## src/rtl/tl_left_ctrl_pkg.sv

```systemverilog
// Shared light codes, state codes and default timing constants for the intersection controller.
package tl_left_ctrl_pkg;

    localparam int DEF_MIN_GREEN = 3;
    localparam int DEF_YEL_CYC   = 2;
    localparam int DEF_TW        = 3;

    typedef enum logic [1:0] {
        GREEN  = 2'b00,
        YELLOW = 2'b01,
        LEFT   = 2'b10,
        RED    = 2'b11
    } light_t;

    typedef enum logic [2:0] {
        S0 = 3'd0,  // A_GRN
        S1 = 3'd1,  // A_YEL1
        S2 = 3'd2,  // A_LEFT
        S3 = 3'd3,  // A_YEL2
        S4 = 3'd4,  // B_GRN
        S5 = 3'd5,  // B_YEL1
        S6 = 3'd6,  // B_LEFT
        S7 = 3'd7   // B_YEL2
    } state_t;

    typedef struct packed {
        light_t la;
        light_t lb;
    } lights_t;

    // Every state leaves at least one road RED, which is what keeps the junction safe.
    function automatic lights_t decode_lights(input state_t s);
        lights_t l;
        l = '{la: RED, lb: RED};
        case (s)
            S0:      l.la = GREEN;
            S1, S3:  l.la = YELLOW;
            S2:      l.la = LEFT;
            S4:      l.lb = GREEN;
            S5, S7:  l.lb = YELLOW;
            S6:      l.lb = LEFT;
            default: l = '{la: RED, lb: RED};
        endcase
        return l;
    endfunction

endpackage

```

## src/rtl/tl_left_ctrl_if.sv

```systemverilog
// Sensor inputs and light/state outputs of the intersection controller.
interface tl_left_ctrl_if;
    import tl_left_ctrl_pkg::*;

    logic   ta;
    logic   tal;
    logic   tb;
    logic   tbl;
    light_t la;
    light_t lb;
    state_t state;

    modport master (
        output ta, tal, tb, tbl,
        input  la, lb, state
    );

    modport slave (
        input  ta, tal, tb, tbl,
        output la, lb, state
    );

endinterface

```

## src/rtl/tl_left_ctrl_reg3.sv

```systemverilog
// Purpose: 3-bit state register with asynchronous active-low reset to S0.
// Latency: q follows d one clock later; reset acts immediately.
// Backpressure: none, loads every cycle.
module tl_left_ctrl_reg3 (
    input  logic       clk,
    input  logic       reset_n,
    input  logic [2:0] d,
    output logic [2:0] q
);

    always_ff @(posedge clk or negedge reset_n) begin
        if (!reset_n) begin
            q <= 3'd0;
        end else begin
            q <= d;
        end
    end

endmodule

```

## src/rtl/tl_left_ctrl.sv

```systemverilog
// Purpose: Moore sequencer for a two-road junction with a protected left phase per road.
// Latency: sensor sampled at a rising edge changes the lights right after that edge.
// Backpressure: none; sensors are level inputs, the current road holds until its sensor drops.
module tl_left_ctrl
    import tl_left_ctrl_pkg::*;
#(
    parameter int MIN_GREEN = DEF_MIN_GREEN,
    parameter int YEL_CYC   = DEF_YEL_CYC,
    parameter int TW        = DEF_TW
) (
    input  logic            clk,
    input  logic            reset_n,
    tl_left_ctrl_if.slave   bus
);

    localparam logic [TW-1:0] GRN_LAST = TW'(MIN_GREEN - 1);
    localparam logic [TW-1:0] YEL_LAST = TW'(YEL_CYC - 1);
    localparam logic [TW-1:0] TMR_MAX  = {TW{1'b1}};

    logic [2:0]    state_q;
    state_t        cur;
    state_t        nxt;
    logic [TW-1:0] timer;
    lights_t       lights;

    tl_left_ctrl_reg3 u_register3_r (
        .clk     (clk),
        .reset_n (reset_n),
        .d       (nxt),
        .q       (state_q)
    );

    assign cur = state_t'(state_q);

    always_comb begin
        nxt = cur;
        case (cur)
            S0:      if (!bus.ta && timer >= GRN_LAST) nxt = S1;
            S1:      if (timer == YEL_LAST)            nxt = S2;
            S2:      if (!bus.tal)                     nxt = S3;
            S3:      if (timer == YEL_LAST)            nxt = S4;
            S4:      if (!bus.tb && timer >= GRN_LAST) nxt = S5;
            S5:      if (timer == YEL_LAST)            nxt = S6;
            S6:      if (!bus.tbl)                     nxt = S7;
            S7:      if (timer == YEL_LAST)            nxt = S0;
            default: nxt = S0;
        endcase
    end

    // Dwell timer counts cycles spent in the current state; saturation keeps long greens exitable.
    always_ff @(posedge clk or negedge reset_n) begin
        if (!reset_n) begin
            timer <= '0;
        end else if (nxt != cur) begin
            timer <= '0;
        end else if (timer != TMR_MAX) begin
            timer <= timer + 1'b1;
        end
    end

    always_comb begin
        lights    = decode_lights(cur);
        bus.la    = lights.la;
        bus.lb    = lights.lb;
        bus.state = cur;
    end

endmodule
```

## src/flat_wrapper.sv

```systemverilog
// flat-port wrapper written by rule: the top's interface ports become plain ports
module tl_left_ctrl_flat import tl_left_ctrl_pkg::*;
#(
    parameter int MIN_GREEN = DEF_MIN_GREEN,
    parameter int YEL_CYC   = DEF_YEL_CYC,
    parameter int TW        = DEF_TW
)
  (clk, reset_n, bus_ta, bus_tal, bus_tb, bus_tbl, bus_la, bus_lb, bus_state);
  tl_left_ctrl_if bus_i ();
  input  logic clk;
  input  logic reset_n;
  input wire logic [$bits(bus_i.ta)-1:0] bus_ta;
  input wire logic [$bits(bus_i.tal)-1:0] bus_tal;
  input wire logic [$bits(bus_i.tb)-1:0] bus_tb;
  input wire logic [$bits(bus_i.tbl)-1:0] bus_tbl;
  output wire logic [$bits(bus_i.la)-1:0] bus_la;
  output wire logic [$bits(bus_i.lb)-1:0] bus_lb;
  output wire logic [$bits(bus_i.state)-1:0] bus_state;
  assign bus_i.ta = bus_ta;
  assign bus_i.tal = bus_tal;
  assign bus_i.tb = bus_tb;
  assign bus_i.tbl = bus_tbl;
  assign bus_la = bus_i.la;
  assign bus_lb = bus_i.lb;
  assign bus_state = bus_i.state;
  tl_left_ctrl #(.MIN_GREEN(MIN_GREEN), .YEL_CYC(YEL_CYC), .TW(TW)) u_core (.clk(clk), .reset_n(reset_n), .bus(bus_i));
endmodule
```

## config.mk

```make
export PLATFORM = asap7
export DESIGN_NAME = tl_left_ctrl_flat
export DESIGN_NICKNAME = d
export VERILOG_FILES = /design/src/rtl/tl_left_ctrl_pkg.sv /design/src/rtl/tl_left_ctrl_if.sv /design/src/rtl/tl_left_ctrl_reg3.sv /design/src/rtl/tl_left_ctrl.sv /design/src/flat_wrapper.sv
export SDC_FILE = /design/constraint.sdc
export NUM_CORES = 1
export LEC_CHECK = 0
export BUFFER_PORTS_ARGS = -buffer_cell BUFx2_ASAP7_75t_R
export CORE_AREA = 1 1 5.1 5.3
export CORNER = BC
export CTS_CLUSTER_SIZE = 24
export DETAILED_ROUTE_END_ITERATION = 8
export DIE_AREA = 0 0 6.1 6.3
export HOLD_SLACK_MARGIN = 2.0
export PLACE_DENSITY_LB_ADDON = 0.05
export RECOVER_POWER = 25
export REMOVE_ABC_BUFFERS = 1
export SYNTH_ARGS = -nofsm -noshare
export SYNTH_HDL_FRONTEND = slang
export SYNTH_SLANG_ARGS = --single-unit
```

## constraint.sdc

```tcl
# times in ps, capacitances in fF
create_clock -name clk -period 150 [get_ports clk]
set_input_delay 30 -clock clk [delete_from_list [all_inputs] [get_ports clk]]
set_output_delay 30 -clock clk [all_outputs]
set_load 0.5 [all_outputs]
```

## asap7_excerpts/config.mk

```make
# From asap7/config.mk (excerpt)
# The design's config.mk overrides what is set with ?=.
export DONT_USE_CELLS          = *x1p*_ASAP7* *xp*_ASAP7*
export DONT_USE_CELLS          += SDF* ICG*
export IO_PLACER_H             ?= M4
export IO_PLACER_V             ?= M5
export PLACE_DENSITY ?= 0.60
export MIN_ROUTING_LAYER       ?= M2
export MIN_CLK_ROUTING_LAYER   ?= M4
export MAX_ROUTING_LAYER       ?= M7
```

## asap7_excerpts/tech.lef

```lef
# From asap7/lef/asap7_tech_1x_201209.lef (excerpt)
LAYER M1
  TYPE ROUTING ;
  DIRECTION VERTICAL ;
  PITCH 0.036 ;
  WIDTH 0.018 ;
END M1
LAYER M2
  TYPE ROUTING ;
  DIRECTION HORIZONTAL ;
  WIDTH 0.018 ;
  PITCH 0.045 0.036 ;
END M2
LAYER M3
  TYPE ROUTING ;
  DIRECTION VERTICAL ;
  PITCH 0.036 ;
  WIDTH 0.018 ;
END M3
LAYER M4
  TYPE ROUTING ;
  DIRECTION HORIZONTAL ;
  PITCH 0.048 ;
  WIDTH 0.024 ;
END M4
LAYER M5
  TYPE ROUTING ;
  DIRECTION VERTICAL ;
  PITCH 0.048 ;
  WIDTH 0.024 ;
END M5
LAYER M6
  TYPE ROUTING ;
  DIRECTION HORIZONTAL ;
  PITCH 0.064 ;
  WIDTH 0.032 ;
END M6
LAYER M7
  TYPE ROUTING ;
  DIRECTION VERTICAL ;
  PITCH 0.064 ;
  WIDTH 0.032 ;
  TYPE ROUTING ;
  DIRECTION VERTICAL ;
END M7
# From asap7/lef/asap7sc7p5t_28_R_1x_220121a.lef (excerpt)
SITE asap7sc7p5t
  CLASS CORE ;
  SIZE 0.054 BY 0.270 ;
END asap7sc7p5t
```

## asap7_excerpts/setRC.tcl

```tcl
# From asap7/setRC.tcl (excerpt)
# Resistance in kohm and capacitance in fF, per um of wire. Final timing uses extracted values instead.
set_layer_rc -layer M2 -resistance 4.62311E-02 -capacitance 1.84542E-01
set_layer_rc -layer M3 -resistance 3.63251E-02 -capacitance 1.53955E-01
set_layer_rc -layer M4 -resistance 2.03083E-02 -capacitance 1.89434E-01
set_layer_rc -layer M5 -resistance 1.93005E-02 -capacitance 1.71593E-01
set_layer_rc -layer M6 -resistance 1.18619E-02 -capacitance 1.76146E-01
set_layer_rc -layer M7 -resistance 1.25311E-02 -capacitance 1.47030E-01
set_wire_rc -signal -resistance 3.23151E-02 -capacitance 1.73323E-01
set_wire_rc -clock -resistance 5.13971E-02 -capacitance 1.44549E-01
```

## asap7_excerpts/cells.lib

```liberty
/* Excerpt of the cell library that the flow read, with its values unchanged. Cells: for some kinds
   of gate, the type with the most total area after synthesis of run 1. It also covers part of the
   worst setup path after layout of run 1. Delay tables are given for some arcs of that path, cut to
   the rows and columns near its slews and loads. Of an arc's conditions, only those that set its
   delay on the path are kept. All files have the units and conditions of the first. Other cells,
   attributes and tables are omitted. */
/* asap7/lib/NLDM/asap7sc7p5t_AO_RVT_FF_nldm_211120.lib.gz */
library (asap7sc7p5t_AO_RVT_FF_nldm_211120) {
  delay_model : table_lookup;
  capacitive_load_unit (1,ff);
  leakage_power_unit : "1pW";
  time_unit : "1ps";
  voltage_unit : "1V";
  nom_temperature : 0;
  nom_voltage : 0.77;
  operating_conditions (PVT_0P77V_0C) {
    process : 1;
    temperature : 0;
    voltage : 0.77;
  }
  lu_table_template (delay_template_7x7_x1) {
    variable_1 : input_net_transition;
    variable_2 : total_output_net_capacitance;
  }
  cell (AO21x1_ASAP7_75t_R) {
    area : 0.08748;
    leakage_power () {
      value : 82.0151;
    }
    pin (Y) {
      direction : output;
      function : "(A1 * A2) + (B)";
      timing () {
        related_pin : "B";
        timing_sense : positive_unate;
        timing_type : combinational;
        when : "(!A1 * A2)";
        cell_fall (delay_template_7x7_x1) {
          index_1 ("5, 10, 20");
          index_2 ("0.72, 1.44, 2.88");
          values ( \
            "14.9859, 17.1689, 20.9613", \
            "16.1007, 18.2854, 22.0666", \
            "18.1893, 20.3957, 24.1997" \
          );
        }
      }
    }
    pin (A1) {
      direction : input;
      capacitance : 0.620008;
      rise_capacitance : 0.620008;
      fall_capacitance : 0.611597;
    }
    pin (A2) {
      direction : input;
      capacitance : 0.634173;
      rise_capacitance : 0.634173;
      fall_capacitance : 0.634001;
    }
    pin (B) {
      direction : input;
      capacitance : 0.634463;
      rise_capacitance : 0.626818;
      fall_capacitance : 0.634463;
    }
  }
}
/* asap7/lib/NLDM/asap7sc7p5t_INVBUF_RVT_FF_nldm_220122.lib.gz */
library (asap7sc7p5t_INVBUF_RVT_FF_nldm_211120) {
  lu_table_template (delay_template_7x7_x1) {
    variable_1 : input_net_transition;
    variable_2 : total_output_net_capacitance;
  }
  cell (BUFx3_ASAP7_75t_R) {
    area : 0.08748;
    pin (Y) {
      direction : output;
      function : "A";
      timing () {
        related_pin : "A";
        timing_sense : positive_unate;
        timing_type : combinational;
        cell_rise (delay_template_7x7_x1) {
          index_1 ("20, 40");
          index_2 ("1.44, 2.88");
          values ( \
            "15.8255, 17.495", \
            "19.397, 21.1285" \
          );
        }
        cell_fall (delay_template_7x7_x1) {
          index_1 ("5, 10");
          index_2 ("1.44, 2.88, 5.76");
          values ( \
            "12.1753, 13.7857, 16.5021", \
            "13.7892, 15.4008, 18.1104" \
          );
        }
      }
    }
    pin (A) {
      direction : input;
      capacitance : 0.693513;
      rise_capacitance : 0.693366;
      fall_capacitance : 0.693513;
    }
  }
  cell (INVx4_ASAP7_75t_R) {
    area : 0.08748;
    pin (Y) {
      direction : output;
      function : "!A";
      timing () {
        related_pin : "A";
        timing_sense : negative_unate;
        timing_type : combinational;
        cell_fall (delay_template_7x7_x1) {
          index_1 ("5, 10");
          index_2 ("2.88, 5.76");
          values ( \
            "4.56909, 6.31053", \
            "5.67323, 7.83062" \
          );
        }
      }
    }
    pin (A) {
      direction : input;
      capacitance : 2.5933;
      rise_capacitance : 2.5933;
      fall_capacitance : 2.58961;
    }
  }
}
/* asap7/lib/NLDM/asap7sc7p5t_SIMPLE_RVT_FF_nldm_211120.lib.gz */
library (asap7sc7p5t_SIMPLE_RVT_FF_nldm_250407) {
  cell (NAND2x1_ASAP7_75t_R) {
    area : 0.08748;
    cell_leakage_power : 73.0228;
    leakage_power () {
      value : 73.0228;
    }
    pin (Y) {
      direction : output;
      function : "(!A) + (!B)";
    }
    pin (A) {
      direction : input;
      capacitance : 1.07898;
      rise_capacitance : 1.07898;
      fall_capacitance : 1.04531;
    }
    pin (B) {
      direction : input;
      capacitance : 1.08055;
      rise_capacitance : 1.07894;
      fall_capacitance : 1.08055;
    }
  }
}
/* asap7/lib/NLDM/asap7sc7p5t_SEQ_RVT_FF_nldm_220123.lib */
library (asap7sc7p5t_SEQ_RVT_FF_nldm_220123) {
  lu_table_template (delay_template_7x7) {
    variable_1 : input_net_transition;
    variable_2 : total_output_net_capacitance;
  }
  cell (DFFASRHQNx1_ASAP7_75t_R) {
    area : 0.37908;
    leakage_power () {
      value : 190.671;
    }
    pin (QN) {
      direction : output;
      function : "IQN";
      timing () {
        related_pin : "CLK";
        timing_sense : non_unate;
        timing_type : rising_edge;
        cell_rise (delay_template_7x7) {
          index_1 ("5, 10, 20");
          index_2 ("1.44, 2.88");
          values ( \
            "40.4758, 46.3054", \
            "42.001, 47.8334", \
            "44.7092, 50.5411" \
          );
        }
      }
    }
    pin (CLK) {
      direction : input;
      capacitance : 0.503152;
      rise_capacitance : 0.503152;
      fall_capacitance : 0.502958;
    }
    pin (D) {
      direction : input;
      capacitance : 0.623429;
      rise_capacitance : 0.623429;
      fall_capacitance : 0.620511;
    }
    pin (RESETN) {
      direction : input;
      capacitance : 0.802909;
      rise_capacitance : 0.802909;
      fall_capacitance : 0.800303;
    }
    pin (SETN) {
      direction : input;
      capacitance : 1.16446;
      rise_capacitance : 1.16211;
      fall_capacitance : 1.16446;
    }
    ff (IQN,IQNN) {
      clear : "!SETN";
      clocked_on : "CLK";
      next_state : "!D";
      preset : "!RESETN";
    }
  }
}
```

## Cells and area after synthesis of run 1, for the excerpt's cell types

Cells by type:

| cell | count | area of all instances (µm²) |
|---|---|---|
| DFFASRHQNx1 | 6 | 2.274 |
| AO21x1 | 6 | 0.525 |
| NAND2x1 | 6 | 0.525 |
| BUFx3 | 2 | 0.175 |
| INVx4 | 1 | 0.087 |
| types not in the excerpt (15) | 22 | 2.100 |
| all cells | 43 | 5.686 |

## Worst setup path after layout of run 1, arc by arc

Extracted parasitics: loads include the wires, and delays are computed at the effective capacitance, not at the whole load.

- Path type: flip-flop to output port
- Clock arrival at the launching flip-flop: 26.5 ps

Arc by arc:

| cell | arc | transitions | wire delay to the input (ps) | input transition (ps) | fanout | load (fF) | arc delay (ps) |
|---|---|---|---|---|---|---|---|
| DFFASRHQNx1 | CLK -> QN | rise -> rise | 0.0 | 9.4 | 3 | 2.45 | 45.9 |
| BUFx3 | A -> Y | rise -> rise | 0.1 | 25.0 | 1 | 2.70 | 18.1 |
| INVx4 | A -> Y | rise -> fall | 0.2 | 9.3 | 5 | 4.10 | 6.1 |
| AO21x1 | B -> Y | fall -> fall | 0.8 | 8.6 | 1 | 0.79 | 16.0 |
| BUFx3 | A -> Y | fall -> fall | 0.1 | 7.7 | 1 | 0.72 | 12.2 |

- Data arrival time: 125.9 ps
- Required time: 120.0 ps
- Path slack: -5.9 ps

==> results of run 1 <==
what timing repair did:
item	CTS	global route
hold endpoints to repair	6	0
resized for setup	3	0
pin swaps	0	4
setup buffers	5	2
endpoints found under the setup margin	5	5
hold buffers	1	0
state kept, by name, indices dropped and copies added (netlist names):
| name | cells |
|---|---|
| u_core.u_register3_r.q | 3 |
| u_core.timer | 3 |
where the power goes:
part	leakage (nW)	internal, mW	total [mW]	switching, mW
logic	3.51	0.227	0.384	0.157
registers	0.705	0.111	0.145	0.0342
clock network	0.130	0.0266	0.0490	0.0224
total	4.34	0.364	0.578	0.214
metrics by stage:
| stage | total power, mW | hold WS (ps) | area, µm² |
|---|---|---|---|
| after floorplan | 0.378 | 13.1 | 5.73 |
| after global placement | 0.468 | 34.5 | 7.74 |
| after detailed placement | 0.468 | 34.3 | 7.74 |
| after CTS | 0.565 | 9.91 | 8.51 |
| after global routing | 0.599 | 9.50 | 8.69 |
| final | 0.578 | 9.58 | 8.69 |
area by class of cell:
cell class | instances | area [µm²]
fill | 100 | 7.71
multi-input combinational | 29 | 2.92
sequential | 6 | 2.27
timing repair buffer | 23 | 1.87
tap | 30 | 0.875
inverter | 5 | 0.277
tie | 6 | 0.262
clock buffer | 3 | 0.219
layout by cell type (no fill, tap or decap):
| master | Yosys | layout |
|---|---|---|
| INVx2 | 1 | 1 |
| NOR2x1 | 2 | 2 |
| XNOR2x2 | 1 | 1 |
| NAND2x1 | 6 | 6 |
| OR2x2 | 2 | 2 |
| INVx4 | 1 | 1 |
| OAI21x1 | 1 | 1 |
| OA211x2 | 1 | 1 |
| BUFx3 | 2 | 13 |
| BUFx2 | 0 | 13 |
| INVx1 | 3 | 3 |
| AND2x2 | 2 | 2 |
| DFFASRHQNx1 | 6 | 6 |
| TIEHIx1 | 1 | 6 |
| OR3x1 | 1 | 1 |
| OA22x2 | 1 | 1 |
| XNOR2x1 | 1 | 1 |
| AO32x1 | 1 | 1 |
| AOI21x1 | 1 | 1 |
| OA21x2 | 3 | 3 |
| AO21x1 | 6 | 6 |
metal layers:
metal  routed length, µm  vias to the layer above  track usage (%)
M1                     -                      190                -
M2                    39                      252             7.12
M3                    53                       26             7.32
M4                    10                        9             1.95
M5                     4                        0             1.52
M6                     0                        0                0
M7                     0                        -                0
worst max path at each step:
stage | end | slack (ps) | from | cells after the start
finish | bus_la[1] | -6 | u_core.u_register3_r.q[2] | 4
floorplan | u_core.timer[0] | 4 | u_core.u_register3_r.q[2] | 4
detailed placement | u_core.timer[0] | 5 | u_core.u_register3_r.q[2] | 4
global route | bus_la[1] | -9 | u_core.u_register3_r.q[2] | 4
CTS | bus_lb[1] | -10 | u_core.u_register3_r.q[2] | 3
global placement | u_core.timer[0] | 6 | u_core.u_register3_r.q[2] | 4
cell families (layout without fill, tap and decap cells):
logic type	after synthesis	after routing	synth area share (%)
and+or+nand+nor	13	13	20.0
DFF	6	6	40.0
AOI/OAI and AO/OA	14	14	25.4
buffers and inverters	7	31	7.95
xor gates and xnor gates	2	2	5.90
other	1	6	0.769
==> out/metrics.yaml, run 1 <==
relSlewSlack_pct: 83.4
die_h_um: 6.30
grt_max_degree: 8
vias: 477
rows: 15
critPathSlowestCell: "DFFASRHQNx1"
setup_viol: 3
cts_tree: "built"
syn_inst: 43
syn-cell-area_um2: 5.69
die_area_um2: 38.4
gp_congestion: 0.470
clock_path_buffers: 2
wl_per_cell_um: 1.05
max_freq_mhz: 6410
drive_gt1_share_pct: 52.8
seq_area_frac_synth_pct: 40.0
dp_slack_ps: 4.62
min_path_type: "primary input to async pin"
overflow: 0
arrival_ps: 126
r2r_start: "u_core.u_register3_r.q[2]"
wl_um: 107
clock_latency_ps: 27
path_max_fanout: 5
grt_usage_pct: 3.66
synthToLayoutAreaGrowth_pct: 52.8
synth_seq_cells: 6
cp-end-kind: "output port"
grt_pass1_vias: 457
portBuffers: 12
via_per_inst: 4.68
criticalPathCategory: "register to output port"
crit_family: "flip-flops"
post-route-period-util_pct: 104
avgSynthCellArea_um2: 0.132
r2r.worst_path.cells: 6
cap_viol_max_count: 0
tns_ps: -10.4
final_core_util_pct: 53.0
root_buffer: "BUFx2"
ant_nets: 0
synthTopCellsByArea: "DFFASRHQNx1 40%, AO21x1 9.2%, NAND2x1 9.2%"
nNetsFinal: 80
hold_viol: 0
dieWidth_um: 6.10
slowest_delay_ps: 46
instances_no_fill: 102
dpl.cell_count: 91
rr_endpoint: "u_core.timer[1]"
yosys-top-cells-count: "6 x AO21x1, 6 x DFFASRHQNx1, 6 x NAND2x1"
numCtsBuffers: 3
required_ps: 120
ir_worst_vdd_uv: 15700
crit_chain: "BUFx3 -> INVx4 -> AO21x1 -> BUFx3"
synth_top_area_cell: "DFFASRHQNx1"
yosys_warnings: 1
grt_pass1_wl_um: 177
tightest_slew_ps: 53.0
rsz0062_at_grt: "yes"
antenna_cells: 0
detailed_place_hpwl_um: 83.9
ys_types: 20
rrSetupSlack_ps: -2
drt_iter0_markers: 8
cp.buffers_inverters: 3
async_reset_ff_share_pct: 100
drc: 0
finClkSkew_ps: 1.03
synth_top_area_share_pct: 40.0
core_um2: 16.4
cp-start-kind: "register"
dr.pass1.iters: 2
status: "finished, violations left"
cts.sinks: 6
fin_ws_ps: -5.93
slew_violations: 0
htreeDepth: 1
synth_ff_type: "DFFASRHQNx1"
io_pins: 13
layout_min_cycle_time_ps: 156
cellPowerDensity_mw_per_mm2: 66500
p_leak_nw: 4.34
clkTransAtPathRegs_ps: 9
violations: "setup timing"
start_util_pct: 34.7
crit_path_frequent_cell: "BUFx3"
Note: power is estimated with default switching activity, not from simulation.
==> inputs of run 2 (changes only) <==
- SYNTH_HIERARCHICAL: unset -> 1
- SYNTH_MINIMUM_KEEP_SIZE: unset -> 0
==> run 2 against run 1 <==
- the run still ends with setup timing unresolved
- area after synthesis shrank 1.3%
- clock skew up 0.066 ps
- utilization down 2.4 points
- combinational power decreased by 8.9%
- non-clock buffer count shrank 6
- via count decreased by 10%
- sequential power hardly changed
- setup slack better by 3.9 ps
- critical path type unchanged
- largest cell class unchanged
==> out/metrics.yaml, run 2 <==
status: "finished, violations left"
violations: "setup timing"
place_area_um2: 7.71
critPathSlowestCell: "DFFASRHQNx1"
cts_tree: "built"
yosys_warnings: 34
detailed_place_hpwl_um: 80.5
min_path_type: "primary input to async pin"
synthTopCellsByArea: "DFFASRHQNx1 41%, NAND2x1 6.2%, XNOR2x2 5.7%"
slew_violations: 0
slowest_delay_ps: 44
setup_viol: 2
dpl.cell_count: 90
overflow: 0
dr.pass1.iters: 2
yosys-top-cells-count: "6 x DFFASRHQNx1, 4 x NAND2x1, 3 x AO21x1, 3 x INVx1, 3 x INVx3"
grt_usage_pct: 3.35
reg_top3: "u_core/timer (3), u_core/u_register3_r/q (3)"
post-route-period-util_pct: 101
synth_top_area_share_pct: 40.5
clkTransAtPathRegs_ps: 9
layout_commonest_cell: "BUFx2"
wl_per_cell_um: 0.990
core_um2: 16.4
ys_types: 20
p_int_mw: 0.341
synth_top_area_cell: "DFFASRHQNx1"
crit_family: "flip-flops"
clock_path_buffers: 2
rrSetupSlack_ps: 7
die_h_um: 6.30
cap_viol_max_count: 0
clockPowerShare_pct: 8.7
synthToLayoutAreaGrowth_pct: 47.8
cp-end-kind: "output port"
drc: 0
layout_min_cycle_time_ps: 152
required_ps: 120
fin_area_um2: 8.30
drive_gt1_share_pct: 60.6
die_area_um2: 38.4
grt_max_degree: 8
numCtsBuffers: 3
power_frac_seq_pct: 26.6
drt_iter0_markers: 7
start_util_pct: 34.2
final_cell_mix: "14 x BUFx2, 6 x DFFASRHQNx1, 6 x TIEHIx1, 5 x BUFx3, 4 x NAND2x1"
path_max_fanout: 4
ant_nets: 0
hold_viol: 0
clock_latency_ps: 26
vias: 427
via_per_inst: 4.45
criticalPathCategory: "register to output port"
portBuffers: 12
cp-start-kind: "register"
fillers: 103
antenna_cells: 0
rows: 15
cp.buffers_inverters: 3
seq_area_frac_synth_pct: 40.5
syn-cell-area_um2: 5.61
multi_input_area_um2: 2.78
synth_seq_cells: 6
grt_pass1_vias: 401
cts.sinks: 6
arrival_ps: 122
max_freq_mhz: 6580
cellPowerDensity_mw_per_mm2: 65300
dp_slack_ps: 9.64
swShare_pct: 37.1
nNetsFinal: 74
instances_no_fill: 96
switchingPower_mw: 0.201
async_reset_ff_share_pct: 100
synth_ff_type: "DFFASRHQNx1"
crit_chain: "INVx3 -> BUFx6f -> AO21x1 -> BUFx3"
ir_worst_vdd_uv: 10100
grt_pass1_wl_um: 156
tightest_slew_ps: 36.0
io_pins: 13
rsz0062_at_grt: "yes"
htreeDepth: 1
dieWidth_um: 6.10
regArea_um2: 2.27
gp_congestion: 0.490
syn_inst: 42
post-synth-top-count-cell: "DFFASRHQNx1"
finClkSkew_ps: 1.10
root_buffer: "BUFx2"
fin_ws_ps: -2.00
avgSynthCellArea_um2: 0.134
p_leak_nw: 4.47
relSlewSlack_pct: 88.8
pwr-share-comb_pct: 64.7
wl_um: 95
==> run 2: cell types whose count changed in the layout (fill, tap and decap cells not counted), sizes merged, moves of 2 or more <==
cell,previous run,this run
AND4,0,2
INV,5,8
BUF,26,20
NAND2,6,4
==> run 2: kinds of logic (layout without fill, tap and decap cells) <==
| group | count (synthesis) | after routing | synth area share, % |
|---|---|---|---|
| buffers and inverters | 8 | 28 | 8.31 |
| other | 2 | 6 | 1.56 |
| XOR/XNOR | 2 | 2 | 5.71 |
| AO/OA/AOI/OAI | 9 | 9 | 17.1 |
| flip-flops | 6 | 6 | 40.5 |
| AND/OR/NAND/NOR | 15 | 15 | 26.8 |
==> run 2: final timing paths <==
check                                               start                        end  cells past startpoint
worst max-delay path            u_core/u_register3_r/q[2]                  bus_la[1]                      4
worst min-delay path                              reset_n            u_core/timer[1]                      2
worst max register to register  u_core/u_register3_r/q[0]  u_core/u_register3_r/q[1]                      5
worst min register to register            u_core/timer[0]            u_core/timer[1]                      2
max in group asynchronous                         reset_n  u_core/u_register3_r/q[2]                      2
min in group clk                                   bus_ta  u_core/u_register3_r/q[0]                      4
==> run 2: final cells by class <==
class	count	share of cell area (%)
Tie cell	6	3.16
Tap cell	30	10.5
Timing Repair Buffer	17	16.7
Sequential cell	6	27.4
Multi-Input combinational cell	26	33.6
Clock buffer	3	2.64
Inverter	8	5.98
==> run 2: power groups by stage <==
stage          sequential, mW  clock (mW)  combinational, mW
2_1_floorplan           0.149           0              0.238
4_1_cts                 0.144      0.0474              0.346
5_1_grt                 0.146      0.0495              0.367
3_5_place_dp            0.145           0              0.322
6_report                0.144      0.0474              0.350
3_3_place_gp            0.146           0              0.323
==> run 2: through the flow <==
step,hold WS (ps),utilization [%],power [mW],setup TNS [ps]
finish,10.4,50.6,0.542,-3.65
global route,9.63,50.6,0.563,-13.1
CTS,10.6,50.0,0.537,-4.87
detailed placement,33.8,47.0,0.467,0
global placement,34.5,47.0,0.468,0
floorplan,13.1,-,0.387,0
==> run 2: per-layer routing <==
layer,vias up,global-route usage (%),wire (µm)
M6,0,0,0
M3,23,5.45,42
M2,220,6.51,33
M5,0,2.50,5
M1,177,-,-
M7,-,0,0
M4,7,2.41,14
==> run 2: what timing repair did <==
action | in CTS | in global routing
cloned | 0 | 0
endpoints found under the hold margin | 6 | 0
endpoints found under the setup margin | 3 | 3
setup buffers | 1 | 1
resized for setup | 6 | 0
hold buffers | 1 | 0
